[src/rtl/aom_para_sched.sv]
// AOM parameter scheduler: laser start/stop sequencing and
// shadow-to-live parameter commits gated on quiet trim flags.
module aom_para_sched #(
   parameter int ARM_CYC     = 16,
   parameter int QUIET_CYC   = 4,
   parameter int TIMEOUT_CYC = 65535
) (
   input  logic        clk_i,
   input  logic        rst_i,
   input  logic        scan_start_i,
   input  logic        scan_stop_i,
   input  logic        cfg_vld_i,
   output logic        cfg_rdy_o,
   input  logic [2:0]  cfg_addr_i,
   input  logic [31:0] cfg_data_i,
   input  logic        commit_i,
   input  logic        aom_ctrl_flag_i,
   input  logic        lp_recover_flag_i,
   input  logic        recover_edge_flag_i,
   output logic        laser_start_o,
   output logic [31:0] light_spot_para_o,
   output logic signed [15:0] aom_ctrl_delay_o,
   output logic [15:0] aom_ctrl_hold_o,
   output logic signed [15:0] lp_recover_delay_o,
   output logic [15:0] lp_recover_hold_o,
   output logic [15:0] recover_edge_slot_time_o,
   output logic        commit_pend_o,
   output logic        commit_done_o,
   output logic        timeout_o,
   output logic [2:0]  state_o
);

   typedef enum logic [2:0] {
      S_IDLE   = 3'd0,
      S_ARM    = 3'd1,
      S_RUN    = 3'd2,
      S_UPDATE = 3'd3,
      S_DRAIN  = 3'd4
   } state_t;

   localparam logic [16:0] CMAX     = 17'h1FFFF;
   localparam logic [16:0] ARM_LAST = 17'(ARM_CYC - 1);
   localparam logic [16:0] TO_LAST  = 17'(TIMEOUT_CYC - 1);
   localparam logic [16:0] Q_FULL   = 17'(QUIET_CYC);

   state_t      state_q, state_d;
   logic [16:0] cnt_q, cnt_d, cnt_inc;
   logic [16:0] qcnt_q, qcnt_d;
   logic        pend_q;
   logic        do_copy, tmo, laser, quiet, quiet_full, wr_en;

   logic [31:0] sh_spot;
   logic [15:0] sh_adly, sh_ahld, sh_rdly, sh_rhld, sh_slot;

   assign quiet      = ~(aom_ctrl_flag_i | lp_recover_flag_i |
                         recover_edge_flag_i);
   assign quiet_full = (qcnt_q == Q_FULL);
   assign cnt_inc    = (cnt_q == CMAX) ? cnt_q : cnt_q + 17'd1;
   assign cfg_rdy_o  = ~rst_i & (state_q != S_UPDATE);
   assign wr_en      = cfg_vld_i & cfg_rdy_o;

   // Next state, wait counter and copy/timeout strobes
   always_comb begin
      state_d = state_q;
      cnt_d   = cnt_q;
      do_copy = 1'b0;
      tmo     = 1'b0;
      laser   = 1'b0;
      case (state_q)
         S_IDLE: begin
            cnt_d   = '0;
            do_copy = pend_q;
            if (scan_start_i && !scan_stop_i) state_d = S_ARM;
         end
         S_ARM: begin
            do_copy = pend_q;
            cnt_d   = cnt_inc;
            if (scan_stop_i) begin
               state_d = S_IDLE;
               cnt_d   = '0;
            end else if (cnt_q >= ARM_LAST) begin
               state_d = S_RUN;
               cnt_d   = '0;
            end
         end
         S_RUN: begin
            laser = 1'b1;
            cnt_d = '0;
            if (scan_stop_i) begin
               state_d = S_DRAIN;
            end else if (pend_q) begin
               if (quiet_full) begin
                  state_d = S_UPDATE;
               end else if (cnt_q >= TO_LAST) begin
                  state_d = S_UPDATE;
                  tmo     = 1'b1;
               end else begin
                  cnt_d = cnt_inc;
               end
            end
         end
         S_UPDATE: begin
            laser   = 1'b1;
            do_copy = pend_q;
            cnt_d   = '0;
            state_d = scan_stop_i ? S_DRAIN : S_RUN;
         end
         S_DRAIN: begin
            laser = 1'b1;
            cnt_d = '0;
            if (quiet_full) begin
               state_d = S_IDLE;
            end else if (cnt_q >= TO_LAST) begin
               state_d = S_IDLE;
               tmo     = 1'b1;
            end else begin
               cnt_d = cnt_inc;
            end
         end
         default: begin
            state_d = S_IDLE;
            cnt_d   = '0;
         end
      endcase
   end

   // Saturating count of consecutive quiet cycles
   always_comb begin
      qcnt_d = '0;
      if (quiet) qcnt_d = quiet_full ? qcnt_q : qcnt_q + 17'd1;
   end

   // State, counters and pending commit flag
   always_ff @(posedge clk_i or posedge rst_i) begin
      if (rst_i) begin
         state_q <= S_IDLE;
         cnt_q   <= '0;
         qcnt_q  <= '0;
         pend_q  <= 1'b0;
      end else begin
         state_q <= state_d;
         cnt_q   <= cnt_d;
         qcnt_q  <= qcnt_d;
         pend_q  <= (pend_q & ~do_copy) | commit_i;
      end
   end

   // Shadow register writes; reserved addresses are dropped
   always_ff @(posedge clk_i or posedge rst_i) begin
      if (rst_i) begin
         sh_spot <= '0;
         sh_adly <= '0;
         sh_ahld <= '0;
         sh_rdly <= '0;
         sh_rhld <= '0;
         sh_slot <= '0;
      end else if (wr_en) begin
         case (cfg_addr_i)
            3'd0:    sh_spot <= cfg_data_i;
            3'd1:    sh_adly <= cfg_data_i[15:0];
            3'd2:    sh_ahld <= cfg_data_i[15:0];
            3'd3:    sh_rdly <= cfg_data_i[15:0];
            3'd4:    sh_rhld <= cfg_data_i[15:0];
            3'd5:    sh_slot <= cfg_data_i[15:0];
            default: ;
         endcase
      end
   end

   // Live parameters move together on the copy cycle only
   always_ff @(posedge clk_i or posedge rst_i) begin
      if (rst_i) begin
         light_spot_para_o        <= '0;
         aom_ctrl_delay_o         <= '0;
         aom_ctrl_hold_o          <= '0;
         lp_recover_delay_o       <= '0;
         lp_recover_hold_o        <= '0;
         recover_edge_slot_time_o <= '0;
      end else if (do_copy) begin
         light_spot_para_o        <= sh_spot;
         aom_ctrl_delay_o         <= sh_adly;
         aom_ctrl_hold_o          <= sh_ahld;
         lp_recover_delay_o       <= sh_rdly;
         lp_recover_hold_o        <= sh_rhld;
         recover_edge_slot_time_o <= sh_slot;
      end
   end

   assign laser_start_o = laser;
   assign commit_pend_o = pend_q;
   assign commit_done_o = do_copy;
   assign timeout_o     = tmo;
   assign state_o       = state_q;

endmodule

[config.mk]
export PLATFORM = asap7
export DESIGN_NAME = aom_para_sched
export DESIGN_NICKNAME = d
export VERILOG_FILES = /design/src/rtl/aom_para_sched.sv
export SDC_FILE = /design/constraint.sdc
export NUM_CORES = 1
export LEC_CHECK = 0
export BUFFER_PORTS_ARGS = -buffer_cell BUFx2_ASAP7_75t_R
export CAP_MARGIN = 25
export CORE_ASPECT_RATIO = 1.75
export CORE_MARGIN = 3
export CORE_UTILIZATION = 58
export CORNER = BC
export DETAILED_ROUTE_END_ITERATION = 7
export HOLD_SLACK_MARGIN = 2.0
export PLACE_DENSITY = 0.81
export SYNTH_ARGS = -nofsm -noshare
export SYNTH_HDL_FRONTEND = slang
export SYNTH_SLANG_ARGS = --single-unit
[constraint.sdc]
# times in ps, capacitances in fF
create_clock -name clk_i -period 718 [get_ports clk_i]
set_input_delay 107.7 -clock clk_i [delete_from_list [all_inputs] [get_ports clk_i]]
set_output_delay 107.7 -clock clk_i [all_outputs]
set_load 1 [all_outputs]
==> results of run 1 <==
-- worst max-delay path, delay by kind of cell (launching register included) --
| family | cells | cell delay (ps) |
|---|---|---|
| buf+inv | 2 | 51 |
| simple gates | 1 | 41 |
| compound gates | 1 | 26 |
| flops | 1 | 69 |
-- cells by family (layout without fill, tap and decap cells) --
family / after synthesis / after routing / synth area share (%)
and+or+nand+nor: 344 / 344 / 18.64
DFF: 261 / 261 / 59.71
AOI/OAI and AO/OA: 244 / 244 / 15.20
buffers and inverters: 182 / 318 / 5.939
xor gates and xnor gates: 5 / 5 / 0.4839
other: 1 / 261 / 0.02640
-- worst paths after layout --
kind,slack [ps],end,start
max reg2reg,391,aom_ctrl_hold_o[13],state_o[1]
max in group asynchronous,568,sh_spot[10],rst_i
max,343,commit_done_o,state_o[2]
min reg2reg,45,recover_edge_slot_time_o[0],sh_slot[0]
min,45,recover_edge_slot_time_o[0],sh_slot[0]
min in group asynchronous,59,state_o[1],rst_i
-- state kept, by name, indices dropped and copies added (netlist names) --
name / cells
commit_pend_o: 1
recover_edge_slot_time_o: 16
sh_slot: 16
sh_rhld: 16
aom_ctrl_delay_o: 16
light_spot_para_o: 32
state_o: 3
aom_ctrl_hold_o: 16
qcnt_q: 17
cnt_q: 16
lp_recover_hold_o: 16
sh_adly: 16
lp_recover_delay_o: 16
sh_spot: 32
sh_ahld: 16
sh_rdly: 16
-- where the power goes --
group	internal, mW	switching (mW)
Sequential	0.755	0.0968
Clock	0.179	0.177
Combinational	0.363	0.346
-- cell usage in the layout (no fill, tap or decap), types with 5 or more instances in the layout --
cell / instances
DFFASRHQNx1: 261
BUFx2: 165
OR5x1: 11
BUFx16f: 12
OR4x1: 8
OR3x1: 12
XOR2x2: 5
NAND2x1: 249
INVx1: 121
AND4x1: 6
OR2x2: 11
TIEHIx1: 261
NOR2x1: 5
BUFx8: 6
OAI21x1: 7
OA21x2: 226
AND3x1: 31
-- metal layers --
metal  global-route usage (%)  up-vias
M5                      1.906        0
M3                      16.08      687
M7                          0        -
M2                      16.92     5977
M6                          0        0
M4                      3.119       85
M1                          -     3817
-- stage by stage --
step / instance area [um^2] / setup WS (ps) / std cells / util [%]
2_1_floorplan: 177.1 / 113.3 / 1297 / -
3_3_place_gp: 190.2 / 393.9 / 1571 / 68.23
3_5_place_dp: 190.5 / 391.9 / 1572 / 68.34
4_1_cts: 195.3 / 342.6 / 1593 / 70.06
5_1_grt: 195.8 / 331.9 / 1595 / 70.27
6_report: 195.8 / 343.3 / 1595 / 70.27
-- area by class of cell --
type,instances,area (um^2)
timing repair buffer,172,13.49
fill,1470,82.87
clock buffer,19,4.636
tie,261,11.42
tap,162,4.724
multi-input combinational,593,56.95
inverter,125,5.540
sequential,261,98.94
clock inverter,2,0.1458
==> results.cfg, run 1 <==
[run_status]
status = finished, final reports clean

[route]
wl_m3_um = 1767
first_iter_violations = 316
m2Wirelength_um = 1216
drc = 0
wl_m4_um = 453
highest_layer = M5
vias_per_cell = 6.624
wl_per_cell_um = 2.229
ant_nets = 0
first_pass_iters = 4
wl_um = 3555
num_vias = 10570

[synth]
netlist_top_cells_area = DFFASRHQNx1, OA21x2, NAND2x1
yosys.area.top_type_share_pct = 59.71
yosys-top-cells-count = DFFASRHQNx1, NAND2x1, OA21x2, INVx1, BUFx2
yosysSeqAreaShare_pct = 59.71
syn_area_per_cell_um2 = 0.1598
synthArstFlopShare_pct = 100.0
synth.distinct_cells = 26
ys.flop_type = DFFASRHQNx1
synthCells = 1037
synth_top_area_cell = DFFASRHQNx1
ys_ff_latch = 261
yosys_warnings = 1
synthesis.area_um2 = 165.7
yosysMostFrequentCell = DFFASRHQNx1

[floorplan]
die_w_um = 18.78
ioPinCount = 164
die-area_um2 = 532.5
core_um2 = 278.7
initial_core_util_pct = 59.45
chipHeight_um = 28.36
rows = 81

[sta]
slew_headroom_pct = 29.57
period_share_pct = 52.19
rsz0062_at_grt = false
finClkSkew_ps = 5.452
fmax_mhz = 2669
slew_violations = 0
setup_viol = 0
hold_viol = 0
worst_slew_pin_slew_ps = 225.4
fin_crit_ps = 374.7
fin_tns_setup_ps = 0
whs_ps = 45.00

[setup_path]
worstPathArrival_ps = 267
cp_slowest_cell = DFFASRHQNx1
start_kind = register
cp.required_ps = 610
path_class = reg -> out
path_max_fanout = 39
reg2reg_depth = 6
crit_chain = INVx2 -> AO21x1 -> NOR2x2 -> BUFx2
endpoint_kind = output pin
crit_path_max_incr_delay_ps = 69

[grt]
grt_pass1_vias = 9479
grt_max_degree = 94
grt_usage_pct = 7.792
grt_pass1_wl_um = 5332
grt_overflow = 0

[cts]
clockRootBuffer = BUFx8
ctsResizeCount = 0
clkLatencyLatePin_ps = 62
clockBufferDepth = 3
clkTransAtPathRegs_ps = 17
cts_htree_levels = 1
cts_setup_buffers = 0
cts.sinks = 261
cts_buffers = 13
cts_tree = done
cts_hold_buffers = 0

[power]
cellLeakagePower_nw = 94.92
peakVddDrop_mv = 3.641
p_per_area_nw_per_um2 = 9792
p_total_mw = 1.918

[run]
drv_cap = 0

[placed_design]
gp_congestion = 0.5693
port_buffers = 163
hpwlAfterDp_um = 2601

[layout]
antennaDiodeCount = 0
synthToLayoutAreaGrowth_pct = 18.19
fin_nets = 1471
drive_gt1_share_pct = 31.54

[min_path]
min_path_cells = 2
hold_class = reg -> reg
No activity file was read; power rests on OpenSTA's default activity.
==> inputs of run 2 (changes only) <==
==> constraint.sdc (replaced) <==
# times in ps, capacitances in fF
create_clock -name clk_i -period 365 [get_ports clk_i]
set_input_delay 54.75 -clock clk_i [delete_from_list [all_inputs] [get_ports clk_i]]
set_output_delay 54.75 -clock clk_i [all_outputs]
set_load 1 [all_outputs]
==> run 2 against run 1 <==
Effect of this change: utilization rose by 0.31 points; worst hold slack got worse by 44 ps; sequential share of layout area fell by 0.22 points; total power rose by 97%; worst setup slack got worse by 270 ps; non-clock buffer count rose by 14; register-to-register slack got worse by 310 ps; clock power rose by 98%; final area rose by 0.44%.
==> results.cfg, run 2 (synthesis gave the netlist of run 1 again) <==
[floorplan]
die_w_um = 18.78
initial_core_util_pct = 59.45
chipHeight_um = 28.36
core_um2 = 278.7
rows = 81
die-area_um2 = 532.5
ioPinCount = 164

[cts]
cts_htree_levels = 1
cts_setup_buffers = 0
cts_buffers = 13
clkLatencyLatePin_ps = 62
cts.sinks = 261
clockBufferDepth = 3
cts_tree = done
clkTransAtPathRegs_ps = 21
clockRootBuffer = BUFx8

[sta]
slew_violations = 0
hold_viol = 0
period_share_pct = 80.82
fin_tns_setup_ps = 0
setup_viol = 0
finClkSkew_ps = 6.452
slew_headroom_pct = 14.40
fin_crit_ps = 295.0
worst_slew_pin_slew_ps = 273.9
rsz0062_at_grt = false
fmax_mhz = 3390

[placed_design]
port_buffers = 163
gp_congestion = 0.5677
hpwlAfterDp_um = 2511

[route]
first_iter_violations = 434
wl_um = 3460
num_vias = 10620
wl_per_cell_um = 2.150
vias_per_cell = 6.600
m2Wirelength_um = 1189
ant_nets = 0
drc = 0
wl_m3_um = 1697
wl_m4_um = 461
first_pass_iters = 4

[min_path]
hold_class = in -> reg

[setup_path]
worstPathArrival_ps = 240
r2r-start = state_o[1]
reg2reg_depth = 6
r2r_end = sh_spot[18]
path_class = reg -> out
critical_path.endpoint = timeout_o
cp-startpoint = state_o[2]
endpoint_kind = output pin
start_kind = register
cp.required_ps = 310
path_max_fanout = 10
reg2reg_slack_ps = 84

[run_status]
status = finished, final reports clean

[layout]
final_cell_mix = DFFASRHQNx1, TIEHIx1, NAND2x1, OA21x2, BUFx2
drive_gt1_share_pct = 32.20
synthToLayoutAreaGrowth_pct = 18.71
reg_top3 = light_spot_para_o: 32 flops, sh_spot: 32 flops, qcnt_q: 17 flops
antennaDiodeCount = 0
fin_nets = 1485

[run]
drv_cap = 0

[power]
p_total_mw = 3.773
peakVddDrop_mv = 6.150
p_per_area_nw_per_um2 = 19180
cellLeakagePower_nw = 95.17

[grt]
grt_pass1_vias = 9513
grt_overflow = 0
grt_usage_pct = 7.656
grt_pass1_wl_um = 5280
grt_max_degree = 119
[run 2: layout make-up]
type	count	area (um^2)
flip-flops and latches	261	98.94
tie cells	261	11.42
multi-input cells	593	56.95
well taps	162	4.724
clock buffers	18	4.607
inverters	125	5.570
repair buffers	186	14.24
clock inverters	3	0.2479
fillers	1413	82.01
[run 2: stage by stage]
step / hold WS [ps] / std cells / worst slack [ps] / area [um^2] / util (%)
floorplan: 48.14 / 1297 / 65.92 / 177.1 / -
global placement: 48.83 / 1580 / 104.0 / 191.3 / 68.62
detailed placement: 48.72 / 1580 / 99.43 / 191.3 / 68.62
CTS: 4.830 / 1602 / 68.42 / 196.2 / 70.39
global route: 3.635 / 1609 / 63.18 / 196.7 / 70.57
finish: 1.478 / 1609 / 70.01 / 196.7 / 70.57
[run 2: worst min-delay path by stage]
stage / start / endpoint / slack [ps] / cells after the start
after detailed placement: aom_ctrl_delay_o[8] / aom_ctrl_delay_o[8] / 49 / 2
after floorplan: qcnt_q[10] / qcnt_q[10] / 48 / 2
after CTS: cfg_data_i[25] / sh_spot[25] / 5 / 2
final: cfg_data_i[17] / sh_spot[17] / 1 / 2
after global routing: cfg_data_i[23] / sh_spot[23] / 4 / 2
after global placement: aom_ctrl_delay_o[12] / aom_ctrl_delay_o[12] / 49 / 2
[run 2: metal layers]
layer / vias up / track usage [%]
M5: 2 / 1.623
M4: 91 / 3.052
M1: 3845 / -
M6: 0 / 0
M2: 5988 / 17.15
M7: - / 0
M3: 694 / 15.58
[run 2: power by group]
group          switching (mW)  total, mW  internal (mW)
sequential              0.190       1.67           1.48
combinational           0.679       1.39          0.712
clock                   0.353      0.706          0.354
[run 2: worst max-delay path, stage by stage, from the launching register on]
cell	delay, ps
DFFASRHQNx1	68
INVx2	19
OR5x1	31
AO32x1	31
NOR2x1	11
BUFx2	15
[run 2: what timing repair did]
action	4_1_cts	5_1_grt
gates resized for setup	0	0
hold endpoints to repair	1	7
hold buffers	1	7
